This run uses the ASAP7 PDK with modified .lib files. The gates' delay, capacitance and power values were changed, so the results differ from those of the original ASAP7. The other PDK files (.lef, .gds, wire RC) are unchanged.

**config.mk**
```make
export PLATFORM = asap7
export DESIGN_NAME = multicycle_control_flat
export DESIGN_NICKNAME = d
export VERILOG_FILES = /design/src/rtl/multicycle_control_if.sv /design/src/rtl/multicycle_control.sv /design/src/flat_wrapper.sv
export SDC_FILE = /design/constraint.sdc
export NUM_CORES = 1
export LEC_CHECK = 0
export BC_NLDM_LIB_FILES = /design/modified/asap7sc7p5t_AO_RVT_FF_nldm_211120.lib /design/modified/asap7sc7p5t_INVBUF_RVT_FF_nldm_220122.lib /design/modified/asap7sc7p5t_OA_RVT_FF_nldm_211120.lib /design/modified/asap7sc7p5t_SIMPLE_RVT_FF_nldm_211120.lib /design/modified/asap7sc7p5t_SEQ_RVT_FF_nldm_220123.lib
export BUFFER_PORTS_ARGS = -buffer_cell BUFx3_ASAP7_75t_R
export CORE_UTILIZATION = 57
export CORNER = BC
export CTS_BUF_LIST = BUFx4_ASAP7_75t_R
export DETAILED_ROUTE_END_ITERATION = 16
export PLACE_DENSITY = 0.91
export RECOVER_POWER = 100
export SLEW_MARGIN = 40
export SYNTH_ARGS = -nofsm -noshare
export SYNTH_HDL_FRONTEND = slang
export SYNTH_SLANG_ARGS = --single-unit
```
**constraint.sdc**
```tcl
# times in ps, capacitances in fF
create_clock -name clk -period 300 [get_ports clk]
set_input_delay 15 -clock clk [delete_from_list [all_inputs] [get_ports clk]]
set_output_delay 15 -clock clk [all_outputs]
set_load 2 [all_outputs]
```
**src/rtl/multicycle_control_if.sv**
```systemverilog
`default_nettype none
// ============================================================================
// multicycle_control_if : opcode/handshake inputs and datapath controls for
//                         the multicycle MIPS main control FSM
// Revision 1.0
// ============================================================================
interface multicycle_control_if #(
  parameter int CNT_W = 16
);
  logic [5:0]       Op;
  logic [5:0]       Funct;
  logic             MemReady;
  logic             PCWrite;
  logic             PCWriteCond;
  logic             IorD;
  logic             MemRead;
  logic             MemWrite;
  logic             IRWrite;
  logic             MemtoReg;
  logic             RegDst;
  logic             RegWrite;
  logic             ALUSrcA;
  logic [1:0]       ALUSrcB;
  logic [1:0]       ALUOp;
  logic [1:0]       PCSource;
  logic [3:0]       State;
  logic             IllegalOp;
  logic [CNT_W-1:0] InstrCount;

  modport master (
    input  Op, Funct, MemReady,
    output PCWrite, PCWriteCond, IorD, MemRead, MemWrite, IRWrite,
           MemtoReg, RegDst, RegWrite, ALUSrcA, ALUSrcB, ALUOp, PCSource,
           State, IllegalOp, InstrCount
  );

  modport slave (
    output Op, Funct, MemReady,
    input  PCWrite, PCWriteCond, IorD, MemRead, MemWrite, IRWrite,
           MemtoReg, RegDst, RegWrite, ALUSrcA, ALUSrcB, ALUOp, PCSource,
           State, IllegalOp, InstrCount
  );
endinterface
`default_nettype wire

```
**src/rtl/multicycle_control.sv**
```systemverilog
`default_nettype none
// ============================================================================
// multicycle_control : Moore main-control FSM for the multicycle MIPS
//                      datapath. Define MC_ADDI_EN to support addi.
// Revision 1.0
// ============================================================================
module multicycle_control #(
  parameter int CNT_W = 16
) (
  input  logic                 clk,
  input  logic                 reset,
  multicycle_control_if.master bus
);

  typedef enum logic [3:0] {
    S_FETCH  = 4'd0,
    S_DECODE = 4'd1,
    S_MEMADR = 4'd2,
    S_MEMRD  = 4'd3,
    S_MEMWB  = 4'd4,
    S_MEMWR  = 4'd5,
    S_EXEC   = 4'd6,
    S_RWB    = 4'd7,
    S_BRANCH = 4'd8,
    S_JUMP   = 4'd9,
    S_ADDIEX = 4'd10,
    S_ADDIWB = 4'd11
  } state_t;

  localparam logic [5:0] OP_RTYPE = 6'b000000;
  localparam logic [5:0] OP_LW    = 6'b100011;
  localparam logic [5:0] OP_SW    = 6'b101011;
  localparam logic [5:0] OP_BEQ   = 6'b000100;
  localparam logic [5:0] OP_J     = 6'b000010;
`ifdef MC_ADDI_EN
  localparam logic [5:0] OP_ADDI  = 6'b001000;
`endif

  state_t           state_q, state_d;
  logic             illegal_op_q, illegal_op_d;
  logic [CNT_W-1:0] instr_count_q, instr_count_d;
  logic             retire;

  // Next state; retire marks every transition that completes an instruction.
  always_comb begin
    state_d      = S_FETCH;
    retire       = 1'b0;
    illegal_op_d = 1'b0;
    case (state_q)
      S_FETCH:  state_d = bus.MemReady ? S_DECODE : S_FETCH;
      S_DECODE: begin
        case (bus.Op)
          OP_LW, OP_SW: state_d = S_MEMADR;
          OP_RTYPE: begin
            if (bus.Funct != 6'd0) begin
              state_d = S_EXEC;
            end else begin
              state_d = S_FETCH;
              retire  = 1'b1;
            end
          end
          OP_BEQ:  state_d = S_BRANCH;
          OP_J:    state_d = S_JUMP;
`ifdef MC_ADDI_EN
          OP_ADDI: state_d = S_ADDIEX;
`endif
          default: illegal_op_d = 1'b1;
        endcase
      end
      S_MEMADR: state_d = (bus.Op == OP_LW) ? S_MEMRD : S_MEMWR;
      S_MEMRD:  state_d = bus.MemReady ? S_MEMWB : S_MEMRD;
      S_MEMWB:  retire  = 1'b1;
      S_MEMWR: begin
        if (bus.MemReady) begin
          retire = 1'b1;
        end else begin
          state_d = S_MEMWR;
        end
      end
      S_EXEC:   state_d = S_RWB;
      S_RWB:    retire  = 1'b1;
      S_BRANCH: retire  = 1'b1;
      S_JUMP:   retire  = 1'b1;
`ifdef MC_ADDI_EN
      S_ADDIEX: state_d = S_ADDIWB;
      S_ADDIWB: retire  = 1'b1;
`endif
      default:  state_d = S_FETCH;
    endcase
    instr_count_d = retire ? instr_count_q + {{(CNT_W-1){1'b0}}, 1'b1}
                           : instr_count_q;
  end

  always_ff @(posedge clk or posedge reset) begin
    if (reset) begin
      state_q       <= S_FETCH;
      illegal_op_q  <= 1'b0;
      instr_count_q <= '0;
    end else begin
      state_q       <= state_d;
      illegal_op_q  <= illegal_op_d;
      instr_count_q <= instr_count_d;
    end
  end

  // Control outputs decode the state register only (plus MemReady in FETCH).
  always_comb begin
    bus.PCWrite     = 1'b0;
    bus.PCWriteCond = 1'b0;
    bus.IorD        = 1'b0;
    bus.MemRead     = 1'b0;
    bus.MemWrite    = 1'b0;
    bus.IRWrite     = 1'b0;
    bus.MemtoReg    = 1'b0;
    bus.RegDst      = 1'b0;
    bus.RegWrite    = 1'b0;
    bus.ALUSrcA     = 1'b0;
    bus.ALUSrcB     = 2'b00;
    bus.ALUOp       = 2'b00;
    bus.PCSource    = 2'b00;
    case (state_q)
      S_FETCH: begin
        bus.MemRead = 1'b1;
        bus.ALUSrcB = 2'b01;
        bus.IRWrite = bus.MemReady;
        bus.PCWrite = bus.MemReady;
      end
      S_DECODE: bus.ALUSrcB = 2'b11;
      S_MEMADR: begin
        bus.ALUSrcA = 1'b1;
        bus.ALUSrcB = 2'b10;
      end
      S_MEMRD: begin
        bus.IorD    = 1'b1;
        bus.MemRead = 1'b1;
      end
      S_MEMWB: begin
        bus.MemtoReg = 1'b1;
        bus.RegWrite = 1'b1;
      end
      S_MEMWR: begin
        bus.IorD     = 1'b1;
        bus.MemWrite = 1'b1;
      end
      S_EXEC: begin
        bus.ALUSrcA = 1'b1;
        bus.ALUOp   = 2'b10;
      end
      S_RWB: begin
        bus.RegDst   = 1'b1;
        bus.RegWrite = 1'b1;
      end
      S_BRANCH: begin
        bus.ALUSrcA     = 1'b1;
        bus.ALUOp       = 2'b01;
        bus.PCWriteCond = 1'b1;
        bus.PCSource    = 2'b01;
      end
      S_JUMP: begin
        bus.PCWrite  = 1'b1;
        bus.PCSource = 2'b10;
      end
`ifdef MC_ADDI_EN
      S_ADDIEX: begin
        bus.ALUSrcA = 1'b1;
        bus.ALUSrcB = 2'b10;
      end
      S_ADDIWB: bus.RegWrite = 1'b1;
`endif
      default: ;
    endcase
  end

  assign bus.State      = state_q;
  assign bus.IllegalOp  = illegal_op_q;
  assign bus.InstrCount = instr_count_q;

endmodule
`default_nettype wire

```
**src/flat_wrapper.sv**
```systemverilog
// flat-port wrapper written by rule: the top's interface ports become plain ports
module multicycle_control_flat 
#(
  parameter int CNT_W = 16
)
  (clk, reset, bus_Op, bus_Funct, bus_MemReady, bus_PCWrite, bus_PCWriteCond, bus_IorD, bus_MemRead, bus_MemWrite, bus_IRWrite, bus_MemtoReg, bus_RegDst, bus_RegWrite, bus_ALUSrcA, bus_ALUSrcB, bus_ALUOp, bus_PCSource, bus_State, bus_IllegalOp, bus_InstrCount);
  multicycle_control_if #(.CNT_W(CNT_W)) bus_i ();
  input  logic clk;
  input  logic reset;
  input wire logic [$bits(bus_i.Op)-1:0] bus_Op;
  input wire logic [$bits(bus_i.Funct)-1:0] bus_Funct;
  input wire logic [$bits(bus_i.MemReady)-1:0] bus_MemReady;
  output wire logic [$bits(bus_i.PCWrite)-1:0] bus_PCWrite;
  output wire logic [$bits(bus_i.PCWriteCond)-1:0] bus_PCWriteCond;
  output wire logic [$bits(bus_i.IorD)-1:0] bus_IorD;
  output wire logic [$bits(bus_i.MemRead)-1:0] bus_MemRead;
  output wire logic [$bits(bus_i.MemWrite)-1:0] bus_MemWrite;
  output wire logic [$bits(bus_i.IRWrite)-1:0] bus_IRWrite;
  output wire logic [$bits(bus_i.MemtoReg)-1:0] bus_MemtoReg;
  output wire logic [$bits(bus_i.RegDst)-1:0] bus_RegDst;
  output wire logic [$bits(bus_i.RegWrite)-1:0] bus_RegWrite;
  output wire logic [$bits(bus_i.ALUSrcA)-1:0] bus_ALUSrcA;
  output wire logic [$bits(bus_i.ALUSrcB)-1:0] bus_ALUSrcB;
  output wire logic [$bits(bus_i.ALUOp)-1:0] bus_ALUOp;
  output wire logic [$bits(bus_i.PCSource)-1:0] bus_PCSource;
  output wire logic [$bits(bus_i.State)-1:0] bus_State;
  output wire logic [$bits(bus_i.IllegalOp)-1:0] bus_IllegalOp;
  output wire logic [$bits(bus_i.InstrCount)-1:0] bus_InstrCount;
  assign bus_i.Op = bus_Op;
  assign bus_i.Funct = bus_Funct;
  assign bus_i.MemReady = bus_MemReady;
  assign bus_PCWrite = bus_i.PCWrite;
  assign bus_PCWriteCond = bus_i.PCWriteCond;
  assign bus_IorD = bus_i.IorD;
  assign bus_MemRead = bus_i.MemRead;
  assign bus_MemWrite = bus_i.MemWrite;
  assign bus_IRWrite = bus_i.IRWrite;
  assign bus_MemtoReg = bus_i.MemtoReg;
  assign bus_RegDst = bus_i.RegDst;
  assign bus_RegWrite = bus_i.RegWrite;
  assign bus_ALUSrcA = bus_i.ALUSrcA;
  assign bus_ALUSrcB = bus_i.ALUSrcB;
  assign bus_ALUOp = bus_i.ALUOp;
  assign bus_PCSource = bus_i.PCSource;
  assign bus_State = bus_i.State;
  assign bus_IllegalOp = bus_i.IllegalOp;
  assign bus_InstrCount = bus_i.InstrCount;
  multicycle_control #(.CNT_W(CNT_W)) u_core (.clk(clk), .reset(reset), .bus(bus_i));
endmodule
```
**asap7_excerpts/config.mk**
```make
# Excerpt of asap7/config.mk
# A value set with ?= is a default, which the design's own settings replace.
export DONT_USE_CELLS          = *x1p*_ASAP7* *xp*_ASAP7*
export DONT_USE_CELLS          += SDF* ICG*
export MIN_ROUTING_LAYER       ?= M2
export MIN_CLK_ROUTING_LAYER   ?= M4
export MAX_ROUTING_LAYER       ?= M7
```
**asap7_excerpts/tech.lef**
```lef
# Excerpt of asap7/lef/asap7_tech_1x_201209.lef
LAYER M2
  TYPE ROUTING ;
  DIRECTION HORIZONTAL ;
  WIDTH 0.018 ;
  PITCH 0.045 0.036 ;
END M2
LAYER M3
  TYPE ROUTING ;
  DIRECTION VERTICAL ;
  PITCH 0.036 ;
  WIDTH 0.018 ;
END M3
LAYER M4
  TYPE ROUTING ;
  DIRECTION HORIZONTAL ;
  PITCH 0.048 ;
  WIDTH 0.024 ;
END M4
LAYER M5
  TYPE ROUTING ;
  DIRECTION VERTICAL ;
  PITCH 0.048 ;
  WIDTH 0.024 ;
END M5
LAYER M6
  TYPE ROUTING ;
  DIRECTION HORIZONTAL ;
  PITCH 0.064 ;
  WIDTH 0.032 ;
END M6
LAYER M7
  TYPE ROUTING ;
  DIRECTION VERTICAL ;
  PITCH 0.064 ;
  WIDTH 0.032 ;
  TYPE ROUTING ;
  DIRECTION VERTICAL ;
END M7
# Excerpt of asap7/lef/asap7sc7p5t_28_R_1x_220121a.lef
SITE asap7sc7p5t
  CLASS CORE ;
  SIZE 0.054 BY 0.270 ;
END asap7sc7p5t
```
**asap7_excerpts/setRC.tcl**
```tcl
# Excerpt of asap7/setRC.tcl
# Resistance in kohm and capacitance in fF, per um of wire. Final timing uses extracted values instead.
set_layer_rc -layer M2 -resistance 4.62311E-02 -capacitance 1.84542E-01
set_layer_rc -layer M3 -resistance 3.63251E-02 -capacitance 1.53955E-01
set_layer_rc -layer M4 -resistance 2.03083E-02 -capacitance 1.89434E-01
set_layer_rc -layer M5 -resistance 1.93005E-02 -capacitance 1.71593E-01
set_layer_rc -layer M6 -resistance 1.18619E-02 -capacitance 1.76146E-01
set_layer_rc -layer M7 -resistance 1.25311E-02 -capacitance 1.47030E-01
set_wire_rc -signal -resistance 3.23151E-02 -capacitance 1.73323E-01
set_wire_rc -clock -resistance 5.13971E-02 -capacitance 1.44549E-01
```
**asap7_excerpts/modified/cells.lib**
```liberty
/* Modified .lib (not the original ASAP7 values) */
/* Excerpt of the modified library that the flow read. It holds, for a selection of cell families,
   the type with the most instances after synthesis of the first run. It also covers part of the
   worst setup path after layout of the first run. Delay tables are given for some arcs of that
   path, cut to the rows and columns near its slews and loads. Where several tables fit an arc's
   edges, the slowest sets its delay; tables that set no delay on this path are left out. The other
   tables are samples, cut to their first index points. Units and nominal conditions, the same in
   each file, are given once. Everything else is left out. */
/* /design/modified/asap7sc7p5t_AO_RVT_FF_nldm_211120.lib (modified) */
library (asap7sc7p5t_AO_RVT_FF_nldm_211120) {
  delay_model : table_lookup;
  capacitive_load_unit (1,ff);
  leakage_power_unit : "1pW";
  time_unit : "1ps";
  voltage_unit : "1V";
  nom_voltage : 0.77;
  lu_table_template (delay_template_7x7_x1) {
    variable_1 : input_net_transition;
    variable_2 : total_output_net_capacitance;
  }
  cell (AO21x1_ASAP7_75t_R) {
    area : 0.08748;
    leakage_power () {
      value : 96.7778;
    }
    pin (Y) {
      direction : output;
      function : "(A1 * A2) + (B)";
    }
    pin (A1) {
      direction : input;
      capacitance : 0.731609;
    }
    pin (A2) {
      direction : input;
      capacitance : 0.748324;
    }
    pin (B) {
      direction : input;
      capacitance : 0.748666;
    }
  }
  cell (AOI221x1_ASAP7_75t_R) {
    area : 0.20412;
    pin (Y) {
      direction : output;
      function : "(!A1 * !B1 * !C) + (!A1 * !B2 * !C) + (!A2 * !B1 * !C) + (!A2 * !B2 * !C)";
      timing () {
        related_pin : "B2";
        timing_sense : negative_unate;
        timing_type : combinational;
        when : "(A1 * !A2 * B1 * !C)";
        cell_fall (delay_template_7x7_x1) {
          index_1 ("10, 20");
          index_2 ("11.52, 23.04");
          values ( \
            "42.538, 78.3463", \
            "44.1099, 79.9328" \
          );
        }
      }
    }
    pin (A1) {
      direction : input;
      capacitance : 1.15128;
    }
    pin (A2) {
      direction : input;
      capacitance : 1.09706;
    }
    pin (B1) {
      direction : input;
      capacitance : 1.15411;
    }
    pin (B2) {
      direction : input;
      capacitance : 1.10589;
    }
    pin (C) {
      direction : input;
      capacitance : 1.12494;
    }
  }
}
/* /design/modified/asap7sc7p5t_INVBUF_RVT_FF_nldm_220122.lib (modified) */
library (asap7sc7p5t_INVBUF_RVT_FF_nldm_211120) {
  lu_table_template (delay_template_7x7_x1) {
    variable_1 : input_net_transition;
    variable_2 : total_output_net_capacitance;
  }
  power_lut_template (power_template_7x7_x1) {
    variable_1 : input_transition_time;
    variable_2 : total_output_net_capacitance;
  }
  cell (BUFx2_ASAP7_75t_R) {
    area : 0.0729;
    leakage_power () {
      value : 73.9318;
    }
    pin (Y) {
      direction : output;
      function : "A";
      timing () {
        related_pin : "A";
        timing_sense : positive_unate;
        timing_type : combinational;
        cell_rise (delay_template_7x7_x1) {
          index_1 ("5, 10");
          index_2 ("1.44, 2.88, 5.76");
          values ( \
            "11.4214, 13.4798, 17.1297", \
            "12.7938, 14.8469, 18.4991" \
          );
        }
      }
    }
    pin (A) {
      direction : input;
      capacitance : 0.854022;
    }
  }
  cell (INVx1_ASAP7_75t_R) {
    area : 0.04374;
    leakage_power () {
      value : 27.3976;
    }
    pin (Y) {
      direction : output;
      function : "!A";
      internal_power () {
        related_pin : "A";
        rise_power (power_template_7x7_x1) {
          index_1 ("5, 10");
          index_2 ("0.72, 1.44");
          values ( \
            "0.112402, 0.115764", \
            "0.108224, 0.110247" \
          );
        }
      }
    }
    pin (A) {
      direction : input;
      capacitance : 1.02557;
    }
  }
  cell (INVx8_ASAP7_75t_R) {
    area : 0.1458;
    pin (Y) {
      direction : output;
      function : "!A";
      timing () {
        related_pin : "A";
        timing_sense : negative_unate;
        timing_type : combinational;
        cell_rise (delay_template_7x7_x1) {
          index_1 ("40, 80");
          index_2 ("5.76, 11.52, 23.04");
          values ( \
            "8.45672, 11.3883, 16.0268", \
            "11.296, 15.3134, 21.4283" \
          );
        }
      }
    }
    pin (A) {
      direction : input;
      capacitance : 7.68208;
    }
  }
}
/* /design/modified/asap7sc7p5t_OA_RVT_FF_nldm_211120.lib (modified) */
library (asap7sc7p5t_OA_RVT_FF_nldm_211120) {
  lu_table_template (delay_template_7x7_x1) {
    variable_1 : input_net_transition;
    variable_2 : total_output_net_capacitance;
  }
  cell (OA211x2_ASAP7_75t_R) {
    area : 0.11664;
    leakage_power () {
      value : 147.226;
    }
    pin (Y) {
      direction : output;
      function : "(A1 * B * C) + (A2 * B * C)";
      timing () {
        related_pin : "A1";
        timing_sense : positive_unate;
        timing_type : combinational;
        cell_rise (delay_template_7x7_x1) {
          index_1 ("5, 10, 20");
          index_2 ("1.44, 2.88, 5.76");
          values ( \
            "12.5834, 14.4583, 17.5549", \
            "13.5062, 15.3189, 18.4304", \
            "15.2829, 17.1396, 20.2394" \
          );
        }
      }
    }
    pin (A1) {
      direction : input;
      capacitance : 0.790102;
    }
    pin (A2) {
      direction : input;
      capacitance : 0.832812;
    }
    pin (B) {
      direction : input;
      capacitance : 0.638045;
    }
    pin (C) {
      direction : input;
      capacitance : 0.653001;
    }
  }
}
/* /design/modified/asap7sc7p5t_SIMPLE_RVT_FF_nldm_211120.lib (modified) */
library (asap7sc7p5t_SIMPLE_RVT_FF_nldm_250407) {
  lu_table_template (delay_template_7x7) {
    variable_1 : input_net_transition;
    variable_2 : total_output_net_capacitance;
  }
  power_lut_template (power_template_7x7) {
    variable_1 : input_transition_time;
    variable_2 : total_output_net_capacitance;
  }
  cell (AND3x1_ASAP7_75t_R) {
    area : 0.08748;
    cell_leakage_power : 80.6029;
    leakage_power () {
      value : 80.6029;
    }
    pin (Y) {
      direction : output;
      function : "(A * B * C)";
    }
    pin (A) {
      direction : input;
      capacitance : 0.79052;
    }
    pin (B) {
      direction : input;
      capacitance : 0.741061;
    }
    pin (C) {
      direction : input;
      capacitance : 0.780955;
    }
  }
  cell (AND4x1_ASAP7_75t_R) {
    area : 0.10206;
    pin (Y) {
      direction : output;
      function : "(A * B * C * D)";
      timing () {
        related_pin : "C";
        timing_sense : positive_unate;
        timing_type : combinational;
        cell_rise (delay_template_7x7) {
          index_1 ("20, 40");
          index_2 ("0.72, 1.44, 2.88");
          values ( \
            "21.3089, 23.9305, 28.3257", \
            "23.3096, 26.0153, 30.5088" \
          );
        }
      }
    }
    pin (A) {
      direction : input;
      capacitance : 0.795684;
    }
    pin (B) {
      direction : input;
      capacitance : 0.742769;
    }
    pin (C) {
      direction : input;
      capacitance : 0.740654;
    }
    pin (D) {
      direction : input;
      capacitance : 0.762368;
    }
  }
  cell (NOR2x1_ASAP7_75t_R) {
    area : 0.08748;
    cell_leakage_power : 32.111;
    leakage_power () {
      value : 32.111;
    }
    pin (Y) {
      direction : output;
      function : "(!A * !B)";
      timing () {
        related_pin : "A";
        timing_sense : negative_unate;
        timing_type : combinational;
        cell_rise (delay_template_7x7) {
          index_1 ("5, 10, 20");
          index_2 ("0.72, 1.44");
          values ( \
            "6.86443, 8.7756", \
            "8.09743, 10.0696", \
            "9.68593, 12.0373" \
          );
        }
      }
    }
    pin (A) {
      direction : input;
      capacitance : 1.29643;
    }
    pin (B) {
      direction : input;
      capacitance : 1.31399;
    }
  }
  cell (OR3x1_ASAP7_75t_R) {
    area : 0.08748;
    cell_leakage_power : 80.8154;
    leakage_power () {
      value : 80.8154;
    }
    pin (Y) {
      direction : output;
      function : "(A) + (B) + (C)";
    }
    pin (A) {
      direction : input;
      capacitance : 0.804045;
    }
    pin (B) {
      direction : input;
      capacitance : 0.75422;
    }
    pin (C) {
      direction : input;
      capacitance : 0.79491;
    }
  }
  cell (OR3x4_ASAP7_75t_R) {
    area : 0.13122;
    pin (Y) {
      direction : output;
      function : "(A) + (B) + (C)";
      timing () {
        related_pin : "C";
        timing_sense : positive_unate;
        timing_type : combinational;
        cell_fall (delay_template_7x7) {
          index_1 ("40, 80, 160");
          index_2 ("2.88, 5.76");
          values ( \
            "22.8581, 24.783", \
            "26.0328, 28.0136", \
            "31.1819, 33.2199" \
          );
        }
      }
    }
    pin (A) {
      direction : input;
      capacitance : 0.80497;
    }
    pin (B) {
      direction : input;
      capacitance : 0.754371;
    }
    pin (C) {
      direction : input;
      capacitance : 0.789997;
    }
  }
  cell (TIEHIx1_ASAP7_75t_R) {
    area : 0.04374;
    cell_leakage_power : 1.03782;
    leakage_power () {
      value : 1.03782;
    }
    pin (H) {
      direction : output;
      function : "1";
    }
  }
  cell (XNOR2x1_ASAP7_75t_R) {
    area : 0.17496;
    cell_leakage_power : 204.978;
    leakage_power () {
      value : 204.978;
    }
    pin (Y) {
      direction : output;
      function : "(A * B) + (!A * !B)";
      internal_power () {
        related_pin : "B";
        rise_power (power_template_7x7) {
          index_1 ("5, 10");
          index_2 ("0.72, 1.44");
          values ( \
            "0.911056, 0.914927", \
            "0.899742, 0.905135" \
          );
        }
      }
    }
    pin (A) {
      direction : input;
      capacitance : 2.52183;
    }
    pin (B) {
      direction : input;
      capacitance : 2.54886;
    }
  }
  cell (XNOR2x2_ASAP7_75t_R) {
    area : 0.16038;
    pin (Y) {
      direction : output;
      function : "(A * B) + (!A * !B)";
      timing () {
        related_pin : "B";
        timing_sense : non_unate;
        timing_type : combinational;
        cell_rise (delay_template_7x7) {
          index_1 ("5, 10");
          index_2 ("1.44, 2.88");
          values ( \
            "16.0215, 17.8173", \
            "17.1809, 18.9711" \
          );
        }
      }
    }
    pin (A) {
      direction : input;
      capacitance : 1.62336;
    }
    pin (B) {
      direction : input;
      capacitance : 1.52151;
    }
  }
}
/* /design/modified/asap7sc7p5t_SEQ_RVT_FF_nldm_220123.lib (modified) */
library (asap7sc7p5t_SEQ_RVT_FF_nldm_220123) {
  lu_table_template (delay_template_7x7) {
    variable_1 : input_net_transition;
    variable_2 : total_output_net_capacitance;
  }
  power_lut_template (passive_power_template_7x1) {
    variable_1 : input_transition_time;
  }
  cell (DFFASRHQNx1_ASAP7_75t_R) {
    area : 0.37908;
    leakage_power () {
      value : 148.723;
    }
    pin (QN) {
      direction : output;
      function : "IQN";
      timing () {
        related_pin : "CLK";
        timing_sense : non_unate;
        timing_type : rising_edge;
        cell_fall (delay_template_7x7) {
          index_1 ("10, 20");
          index_2 ("11.52, 23.04");
          values ( \
            "38.9339, 53.6196", \
            "40.4191, 55.102" \
          );
        }
      }
    }
    pin (CLK) {
      direction : input;
      capacitance : 0.52831;
      internal_power () {
        when : "(!D * !RESETN * !SETN * !QN)";
        rise_power (passive_power_template_7x1) {
          index_1 ("5, 10");
          values ( \
            "0.21408, 0.210982" \
          );
        }
      }
    }
    pin (D) {
      direction : input;
      capacitance : 0.6546;
    }
    pin (RESETN) {
      direction : input;
      capacitance : 0.843054;
    }
    pin (SETN) {
      direction : input;
      capacitance : 1.22268;
    }
    ff (IQN,IQNN) {
      clear : "!SETN";
      clocked_on : "CLK";
      next_state : "!D";
      preset : "!RESETN";
    }
  }
}
```
# results with the modified .lib
The excerpt's cells in the synthesized netlist of the first run
- cells by type (library cell ; number ; area (µm²)):
    INVx1 ; 29 ; 1.268
    DFFASRHQNx1 ; 21 ; 7.961
    AND3x1 ; 13 ; 1.137
    OR3x1 ; 11 ; 0.962
    XNOR2x1 ; 7 ; 1.225
    XNOR2x2 ; 7 ; 1.123
    AO21x1 ; 7 ; 0.612
    BUFx2 ; 5 ; 0.364
    OA211x2 ; 4 ; 0.467
    AND4x1 ; 2 ; 0.204
    AOI221x1 ; 1 ; 0.204
    INVx8 ; 1 ; 0.146
    OR3x4 ; 1 ; 0.131
    NOR2x1 ; 1 ; 0.087
    TIEHIx1 ; 1 ; 0.044
    other types (14) ; 32 ; 3.601
    total ; 143 ; 19.537

Cell delays on the worst setup path of the routed design of the first run
With extracted wires. A load is pins plus wire; the timer also models wire resistance, so a delay can differ from the table's value at that load.
- path kind: flip-flop to flip-flop
- clock arrival at the launching flip-flop: 36.1 ps
- arc by arc (library cell ; pins ; edge in and out ; wire delay to the input (ps) ; input slew (ps) ; output load (fF) ; arc delay (ps)):
    DFFASRHQNx1 ; CLK to QN ; rise to fall ; 0.0 ; 17.0 ; 15.79 ; 44.6
    INVx8 ; A to Y ; fall to rise ; 1.6 ; 49.5 ; 8.80 ; 10.5
    AND4x1 ; A to Y ; rise to rise ; 0.9 ; 14.2 ; 4.52 ; 30.5
    AND4x1 ; C to Y ; rise to rise ; 0.3 ; 31.2 ; 2.18 ; 27.3
    AOI221x1 ; B2 to Y ; rise to fall ; 0.2 ; 17.9 ; 16.52 ; 57.7
    OR3x4 ; C to Y ; fall to fall ; 3.6 ; 129.6 ; 2.23 ; 28.7
    XNOR2x2 ; B to Y ; fall to rise ; 0.2 ; 8.5 ; 0.75 ; 16.0
- arrival time: 258.4 ps
- data required time: 329.1 ps
- setup slack: 70.8 ps

# results with the modified .lib
==> run_results.csv, run 1 <==
group,metric,value,unit
finish,antenna_cells,0,
synth,synth-seq-area-share,40.7,%
sta,setup_viol,0,
sta,finalMaxSlewViolations,0,
clock_network,tritoncts,"built",
clock_network,clkTransAtPathRegs,17,ps
routing,routed_wl,416,um
placed_design,io_buffer_count,51,
floorplanning,die_y,7.85,um
floorplanning,core_area,32.8,um2
global_routing,grt_max_degree,22,
floorplanning,num_rows,21,
floorplanning,start_util,59.6,%
hold_path,min_delay_path_depth,3,
floorplanning,die-area,61.7,um2
setup_path,startpoint_type,"flop",
synth,avgSynthCellArea,0.137,um2
sta,slew_headroom,59.5,%
sta,finalHoldViolCount,0,
sta,clock_skew,2.65,ps
finish,area_delta_synth_final,28.7,%
setup_path,path_class,"reg -> reg",
synth,yosys_most_used_dff,"DFFASRHQNx1",
finish,drive_above_1_share,40.0,%
sta,worst_pin_slew,130,ps
power,irDropWorstVdd,6460,uV
clock_network,clockBufferDepth,2,
clock_network,post_cts_resized,0,
power,leakage,14.6,nW
routing,firstDrtPassIters,2,
setup_path,crit_path_end_kind,"flop",
routing,viasPerCell,6.27,
global_routing,grt_pass1_vias,1562,
synth,ys_types,29,
clock_network,postCtsSetupBuffers,0,
global_routing,gr-usage-m3,18.7,%
clock_network,cts.sinks,21,
global_routing,grt_use_total,8.53,%
sta,fin_setup_tns,0,ps
floorplanning,io_pins,52,
sta,max_freq,4.36,GHz
routing,wl_per_cell,1.65,um
global_routing,grt_pass1_wl,677,um
clock_network,root_buffer,"BUFx4",
synth,synth-seq-cells,21,
run_status,status,"completed",
global_routing,top_usage_layer,"M3",
setup_path,critPathRequiredTime,329,ps
placed_design,gp_congestion,0.499,
clock_network,cts_hold_buf,0,
routing,first_iter_violations,20,
hold_path,hold_start,"bus_Op[4]",
hold_path,holdCritPathClass,"in -> reg",
global_routing,overflow,0,
clock_network,htreeDepth,1,
finish,fin_util,76.8,%
placed_design,place_hpwl,334,um
sta,layout_min_cycle_time,229,ps
power,pwr_density_cell,8600,nW/um2
global_routing,m4_usage,2.99,%
setup_path,r2r_slack,71,ps
clock_network,clock_latency,36,ps
global_routing,gr-usage-m2,16.6,%
routing,drc,0,
sta,period_share,76.4,%
setup_path,regToRegStartpoint,"u_core.bus.State[0]",
run,maxCapViolCount,0,
finish,layout.nets,226,
synth,synthArstFlopShare,100,%
routing,antenna_left,0,
synth,ys_warn_count,1,
routing,via_count,1579,
synth,synthesis.instances,143,
setup_path,r2r-end,"u_core.bus.InstrCount[2]",
setup_path,worstRegToRegCells,6,
sta,rsz0062_at_grt,"false",
synth,synth_area,19.5,um2
floorplanning,die_x,7.85,um
power,totalPowerFinal,0.000216,W
clock_network,numCtsBuffers,3,
setup_path,arrival,258,ps
setup_path,crit_path_max_fanout,16,
hold_path,holdPathEnd,"u_core.bus.IllegalOp",
[state kept, by name, summed over array words and instances, names as in the netlist]
name	count
u_core.bus.InstrCount	16
u_core.bus.IllegalOp	1
u_core.bus.State	4
[power breakdown]
group          internal (W)  leakage [nW]  switching [W]   total, W
clock network     0.0000236         0.221      0.0000371  0.0000607
registers         0.0000536          1.72      0.0000206  0.0000742
logic             0.0000384          12.7      0.0000431  0.0000815
total              0.000116          14.6       0.000101   0.000216
[kinds of logic (layout without fill, tap and decap cells)]
family	Yosys count	after routing	synth area share, %
buffers and inverters	38	85	11.0
XOR/XNOR	16	16	13.7
flip-flops	21	21	40.7
AO/OA/AOI/OAI	18	18	10.4
AND/OR/NAND/NOR	49	49	24.0
other	1	21	0.224
[layout make-up]
cell class,count,area (um2)
Multi-Input combinational cell,83,9.36
Tap cell,42,1.22
Tie cell,21,0.919
Timing Repair Buffer,51,3.91
Sequential cell,21,7.96
Clock buffer,3,0.306
Clock inverter,1,0.0583
Fill cell,185,7.61
Inverter,30,1.41
[synthesized netlist by cell type, types with 2 or more instances]
cell type	n	area share (%)
BUFx6f	2	1.5
OR4x1	5	2.6
AO21x1	7	3.1
AND4x1	2	1.0
OR3x1	11	4.9
OR4x2	4	2.4
OR5x1	2	1.2
XNOR2x2	7	5.7
AND4x2	2	1.2
OA211x2	4	2.4
AND2x2	6	2.7
BUFx2	5	1.9
OAI21x1	2	1.2
XOR2x2	2	1.6
INVx1	29	6.5
AND3x1	13	5.8
XNOR2x1	7	6.3
AO221x1	2	1.5
DFFASRHQNx1	21	41
[cell usage in the layout (no fill, tap or decap), types with 5 or more instances in the layout]
master / Yosys / layout
XNOR2x1: 7 / 7
BUFx3: 1 / 13
OR4x1: 5 / 5
AO21x1: 7 / 7
INVx1: 29 / 29
TIEHIx1: 1 / 21
OR3x1: 11 / 11
XNOR2x2: 7 / 7
AND2x2: 6 / 6
AND3x1: 13 / 13
BUFx2: 5 / 38
DFFASRHQNx1: 21 / 21
[layer usage]
| metal | part of all wire, % | routed length (um) |
|---|---|---|
| M7 | 0 | 0 |
| M6 | 0 | 0 |
| M5 | 6.0 | 25 |
| M4 | 12 | 48 |
| M3 | 52 | 216 |
| M2 | 30 | 125 |
[worst max-delay path: stages, from the launching register on]
cell	delay, ps
DFFASRHQNx1	45
INVx8	11
AND4x1	31
AND4x1	27
AOI221x1	58
OR3x4	29
XNOR2x2	16
[per-stage QoR]
| step | setup WS (ps) | cell area [um2] | std cells | hold slack, ps |
|---|---|---|---|---|
| after floorplan | 117 | 20.4 | 163 | 27.7 |
| after global placement | 83.8 | 25.4 | 248 | 29.1 |
| after detailed placement | 78.3 | 25.4 | 248 | 29.7 |
| after CTS | 77.5 | 25.7 | 252 | 4.79 |
| after global routing | 67.0 | 25.2 | 252 | 5.16 |
| final | 70.8 | 25.2 | 252 | 4.14 |
[worst max-delay path by stage]
| stage | from | to | slack (ps) | cells past startpoint |
|---|---|---|---|---|
| floorplan | u_core.bus.State[0] | u_core.bus.InstrCount[3] | 117 | 8 |
| global placement | u_core.bus.State[0] | u_core.bus.InstrCount[2] | 84 | 6 |
| detailed placement | u_core.bus.State[0] | u_core.bus.InstrCount[2] | 78 | 6 |
| CTS | u_core.bus.State[0] | u_core.bus.InstrCount[2] | 77 | 6 |
| global route | u_core.bus.State[0] | u_core.bus.InstrCount[2] | 67 | 6 |
| finish | u_core.bus.State[0] | u_core.bus.InstrCount[2] | 71 | 6 |
Power figures use the tool's default switching activity.
==> run 2, diff against run 1 <==
--- a/config.mk
+++ b/config.mk
@@ -7,11 +7,11 @@
 export LEC_CHECK = 0
 export BC_NLDM_LIB_FILES = /design/modified/asap7sc7p5t_AO_RVT_FF_nldm_211120.lib /design/modified/asap7sc7p5t_INVBUF_RVT_FF_nldm_220122.lib /design/modified/asap7sc7p5t_OA_RVT_FF_nldm_211120.lib /design/modified/asap7sc7p5t_SIMPLE_RVT_FF_nldm_211120.lib /design/modified/asap7sc7p5t_SEQ_RVT_FF_nldm_220123.lib
 export BUFFER_PORTS_ARGS = -buffer_cell BUFx3_ASAP7_75t_R
-export CORE_UTILIZATION = 57
+export CORE_UTILIZATION = 48
 export CORNER = BC
 export CTS_BUF_LIST = BUFx4_ASAP7_75t_R
 export DETAILED_ROUTE_END_ITERATION = 16
-export PLACE_DENSITY = 0.91
+export PLACE_DENSITY = 0.82
 export RECOVER_POWER = 100
 export SLEW_MARGIN = 40
 export SYNTH_ARGS = -nofsm -noshare
==> constraint.sdc (replaced) <==
# times in ps, capacitances in fF
create_clock -name clk -period 210 [get_ports clk]
set_input_delay 10.5 -clock clk [delete_from_list [all_inputs] [get_ports clk]]
set_output_delay 10.5 -clock clk [all_outputs]
set_load 2 [all_outputs]
# results with the modified .lib
==> run_results.csv, run 2 (synthesis results as in run 1) <==
group,metric,value,unit
hold_path,min_delay_path_depth,3,
routing,wl_m4,37,um
routing,via_count,1524,
floorplanning,core_area,39.2,um2
placed_design,gp_congestion,0.500,
routing,wl_m3,176,um
power,pwr_density_cell,12200,nW/um2
clock_network,cts.sinks,21,
clock_network,clkTransAtPathRegs,16,ps
floorplanning,die-area,70.2,um2
clock_network,tritoncts,"built",
setup_path,startpoint_type,"flop",
clock_network,cts_hold_buf,0,
global_routing,grt_max_degree,22,
hold_path,holdCritPathClass,"in -> reg",
setup_path,regToRegStartpoint,"u_core.bus.State[0]",
clock_network,post_cts_resized,0,
floorplanning,num_rows,23,
sta,clock_skew,2.04,ps
setup_path,crit_slowest_cell,"DFFASRHQNx1",
power,totalPowerFinal,0.000314,W
global_routing,grt_use_total,6.72,%
sta,finalHoldViolCount,0,
sta,slew_headroom,69.2,%
routing,firstDrtPassIters,2,
power,leakage,15.0,nW
routing,drc,0,
clock_network,postCtsSetupBuffers,0,
routing,routed_wl,369,um
setup_path,critPathCapture,"u_core.bus.InstrCount[2]",
finish,fin_util,65.4,%
sta,layout_min_cycle_time,193,ps
setup_path,path_class,"reg -> reg",
global_routing,grt_pass1_vias,1390,
finish,area_delta_synth_final,31.3,%
sta,setup_viol,0,
placed_design,numPlacedInstances,256,
sta,rsz0062_at_grt,"false",
sta,finalMaxSlewViolations,0,
placed_design,place_hpwl,303,um
clock_network,clockBufferDepth,2,
routing,first_iter_violations,34,
run_status,status,"completed",
clock_network,htreeDepth,1,
finish,layout.nets,230,
setup_path,r2r-end,"u_core.bus.InstrCount[2]",
setup_path,crit_chain,"INVx8 > AND4x1 > AND4x1 > AOI221x1 > BUFx2 > OR3x4 > XNOR2x2",
placed_design,io_buffer_count,51,
clock_network,numCtsBuffers,3,
power,irDropWorstVdd,5320,uV
sta,period_share,92.0,%
floorplanning,start_util,49.8,%
finish,final_common_cell,"BUFx2",
finish,final-instance-count-excl-fill,260,
setup_path,r2r_slack,17,ps
run,maxCapViolCount,0,
finish,largest_reg_flops,16,
clock_network,clock_latency,35,ps
finish,stdcell_area,25.6,um2
setup_path,cp.depth,7,
global_routing,overflow,0,
setup_path,crit_path_end_kind,"flop",
routing,viasPerCell,5.86,
placed_design,placed_area,25.8,um2
finish,antenna_cells,0,
routing,wl_per_cell,1.42,um
setup_path,arrival,221,ps
sta,max_freq,5.18,GHz
routing,wl_m2,121,um
sta,fin_setup_tns,0,ps
setup_path,cp_top_family,"simple AND/OR/NAND/NOR gates",
floorplanning,die_y,8.38,um
setup_path,crit_path_start,"u_core.bus.State[0]",
setup_path,path_buf_inv,2,
floorplanning,die_x,8.38,um
finish,final_cell_mix,"BUFx2, INVx1, DFFASRHQNx1, TIEHIx1, BUFx3",
routing,antenna_left,0,
setup_path,crit_path_max_incr_delay,35,ps
floorplanning,io_pins,52,
sta,worst_pin_slew,98.6,ps
setup_path,critPathRequiredTime,238,ps
setup_path,worstRegToRegCells,7,
finish,drive_above_1_share,41.1,%
clock_network,root_buffer,"BUFx4",
global_routing,grt_pass1_wl,608,um
setup_path,crit_top_cell,"AND4x1",
setup_path,crit_path_max_fanout,16,
-- run 2: per-layer routing --
metal | global-route usage (%) | vias to the layer above | share of wire [%]
M1 | - | 588 | -
M2 | 14.3 | 792 | 33
M3 | 12.6 | 103 | 48
M4 | 2.34 | 41 | 10
M5 | 4.16 | 0 | 8.9
M6 | 0 | 0 | 0
M7 | 0 | - | 0
-- run 2: worst min-delay path by stage --
| stage | slack (ps) | from | endpoint |
|---|---|---|---|
| 3_5_place_dp | 29 | u_core.bus.InstrCount[12] | u_core.bus.InstrCount[12] |
| 6_report | 1 | bus_MemReady | u_core.bus.State[1] |
| 3_3_place_gp | 29 | u_core.bus.InstrCount[12] | u_core.bus.InstrCount[12] |
| 2_1_floorplan | 23 | bus_MemReady | u_core.bus.State[1] |
| 5_1_grt | 0.3 | bus_MemReady | u_core.bus.State[1] |
| 4_1_cts | 0.2 | bus_MemReady | u_core.bus.State[1] |
-- run 2: report_power, final --
group	switching, W	total, W	internal, W
Clock	0.0000483	0.0000913	0.0000430
Sequential	0.0000246	0.000101	0.0000766
Combinational	0.0000655	0.000122	0.0000561
Total	0.000138	0.000314	0.000176
-- run 2: worst reg2reg max path, stage delays in order (launching register included) --
cell	delay, ps
DFFASRHQNx1	35
INVx8	9
AND4x1	32
AND4x1	28
AOI221x1	11
BUFx2	31
OR3x4	25
XNOR2x2	16
-- run 2: cell type report --
type | count | area [um2]
well taps | 46 | 1.34
multi-input cells | 83 | 9.36
clock buffers | 4 | 0.408
repair buffers | 55 | 4.24
flip-flops and latches | 21 | 7.96
inverters | 30 | 1.41
fillers | 224 | 13.6
tie cells | 21 | 0.919
-- run 2: stage by stage --
step                      hold WS (ps)  setup WS, ps
final                            0.960          16.8
after global placement            29.1          31.5
after CTS                        0.174          27.5
after global routing             0.300          13.1
after floorplan                   23.2          26.8
after detailed placement          29.4          29.8
==> run 3, diff against run 2 <==
--- a/config.mk
+++ b/config.mk
@@ -7,11 +7,13 @@
 export LEC_CHECK = 0
 export BC_NLDM_LIB_FILES = /design/modified/asap7sc7p5t_AO_RVT_FF_nldm_211120.lib /design/modified/asap7sc7p5t_INVBUF_RVT_FF_nldm_220122.lib /design/modified/asap7sc7p5t_OA_RVT_FF_nldm_211120.lib /design/modified/asap7sc7p5t_SIMPLE_RVT_FF_nldm_211120.lib /design/modified/asap7sc7p5t_SEQ_RVT_FF_nldm_220123.lib
 export BUFFER_PORTS_ARGS = -buffer_cell BUFx3_ASAP7_75t_R
-export CORE_UTILIZATION = 48
+export CELL_PAD_IN_SITES_DETAIL_PLACEMENT = 1
+export CELL_PAD_IN_SITES_GLOBAL_PLACEMENT = 1
+export CORE_UTILIZATION = 36
 export CORNER = BC
 export CTS_BUF_LIST = BUFx4_ASAP7_75t_R
 export DETAILED_ROUTE_END_ITERATION = 16
-export PLACE_DENSITY = 0.82
+export PLACE_DENSITY = 0.8
 export RECOVER_POWER = 100
 export SLEW_MARGIN = 40
 export SYNTH_ARGS = -nofsm -noshare
# results with the modified .lib
==> run_results.csv, run 3 (synthesis results as in run 1) <==
group,metric,value,unit
run_status,status,"completed",
setup_path,crit_path_max_fanout,16,
clock_network,post_cts_resized,0,
power,pwr_density_cell,12000,nW/um2
setup_path,path_class,"reg -> reg",
global_routing,grt_pass1_wl,694,um
clock_network,clock_latency,36,ps
global_routing,overflow,0,
power,irDropWorstVdd,2910,uV
power,totalPowerFinal,0.000309,W
setup_path,arrival,222,ps
global_routing,grt_use_total,6.12,%
finish,final_common_cell,"BUFx2",
sta,slew_headroom,68.7,%
clock_network,htreeDepth,1,
run,maxCapViolCount,0,
routing,via_count,1546,
floorplanning,start_util,38.2,%
power,comb_power_share,39.4,%
floorplanning,die-area,87.7,um2
global_routing,grt_max_degree,22,
finish,largest_reg_flops,16,
floorplanning,die_y,9.37,um
placed_design,place_hpwl,346,um
floorplanning,io_pins,52,
clock_network,cts.sinks,21,
sta,period_share,92.3,%
routing,drc,0,
clock_network,tritoncts,"built",
setup_path,crit_path_end_kind,"flop",
hold_path,holdCritPathClass,"in -> reg",
setup_path,startpoint_type,"flop",
placed_design,dp_slack,29.4,ps
sta,fin_setup_tns,0,ps
routing,first_iter_violations,16,
power,swShare,46.2,%
clock_network,clockBufferDepth,2,
global_routing,grt_pass1_vias,1526,
power,p_int,0.000166,W
floorplanning,core_area,51.2,um2
routing,firstDrtPassIters,3,
sta,finalMaxSlewViolations,0,
finish,drive_above_1_share,41.1,%
sta,finalHoldViolCount,0,
clock_network,clkTransAtPathRegs,17,ps
placed_design,gp_congestion,0.522,
placed_design,io_buffer_count,51,
finish,antenna_cells,0,
sta,rsz0062_at_grt,"false",
sta,worst_pin_slew,100,ps
finish,layout.nets,230,
routing,antenna_left,0,
sta,max_freq,5.16,GHz
power,power.share.clock,27.7,%
finish,final_cell_mix,"BUFx2, INVx1, DFFASRHQNx1, TIEHIx1, BUFx3",
sta,layout_min_cycle_time,194,ps
floorplanning,num_rows,26,
routing,routed_wl,432,um
clock_network,numCtsBuffers,3,
setup_path,critPathRequiredTime,238,ps
power,power.net_switching,0.000143,W
sta,fin_ws,16.2,ps
power,pwr-share-seq,32.9,%
sta,clock_skew,1.96,ps
finish,area_delta_synth_final,31.9,%
power,leakage,15.0,nW
routing,wl_per_cell,1.62,um
clock_network,postCtsSetupBuffers,0,
clock_network,cts_hold_buf,0,
floorplanning,die_x,9.37,um
routing,viasPerCell,5.81,
clock_network,root_buffer,"BUFx4",
sta,setup_viol,0,
finish,n_fill_cell,366,
[run 3: changes by cell type in the layout (fill, tap and decap cells not counted)]
cell   before  now
BUFx4       4    3
INVx2       0    1
[run 3: power groups by stage]
stage / sequential, W / clock (W) / combinational [W]
global route: 0.000103 / 0.0000912 / 0.000128
detailed placement: 0.000104 / 0 / 0.000132
floorplan: 0.0000982 / 0 / 0.0000882
global placement: 0.000104 / 0 / 0.000132
finish: 0.000102 / 0.0000856 / 0.000122
CTS: 0.000102 / 0.0000877 / 0.000133
[run 3: final timing paths]
check                                               start                         to  slack, ps  depth (start not counted)
max in group asynchronous                           reset  u_core.bus.InstrCount[12]        189                          2
worst max-delay path                  u_core.bus.State[0]   u_core.bus.InstrCount[9]         16                          7
min in group asynchronous                           reset        u_core.bus.State[1]          7                          2
worst min register to register  u_core.bus.InstrCount[14]  u_core.bus.InstrCount[14]         30                          2
worst max register to register        u_core.bus.State[0]   u_core.bus.InstrCount[9]         16                          7
worst min-delay path                            bus_Op[4]       u_core.bus.IllegalOp        0.7                          3
[run 3: routing by layer]
metal  wire [um]  global-route usage [%]  vias to the layer above  share of wire [%]
M1             -                       -                      586                  -
M2           159                    12.6                      843                 37
M3           204                    11.6                       93                 47
M4            47                    3.19                       24                 11
M5            22                    2.79                        0                5.1
M6             0                       0                        0                  0
M7             0                       0                        -                  0
[run 3: final cells by class]
cell class	count	area (um2)	area share [%]
Clock buffer	3	0.306	1.19
Clock inverter	1	0.0583	0.226
Inverter	30	1.41	5.49
Multi-Input combinational cell	83	9.36	36.3
Sequential cell	21	7.96	30.9
Tap cell	52	1.52	5.88
Tie cell	21	0.919	3.56
Timing Repair Buffer	55	4.24	16.5
[run 3: worst max-delay path, stage by stage (launching register included)]
cell	delay (ps)
DFFASRHQNx1	35
INVx8	8
AND4x1	30
AND4x1	27
AOI221x1	10
BUFx2	31
OR5x1	23
XNOR2x2	16
[run 3: metrics by stage]
stage	area, um2	util [%]	hold slack, ps	instances
after global routing	25.8	50.4	0.891	266
after global placement	26.0	50.8	29.6	262
final	25.8	50.4	0.730	266
after detailed placement	26.0	50.8	30.0	262
after floorplan	20.4	-	23.2	163
after CTS	26.4	51.5	0.525	266
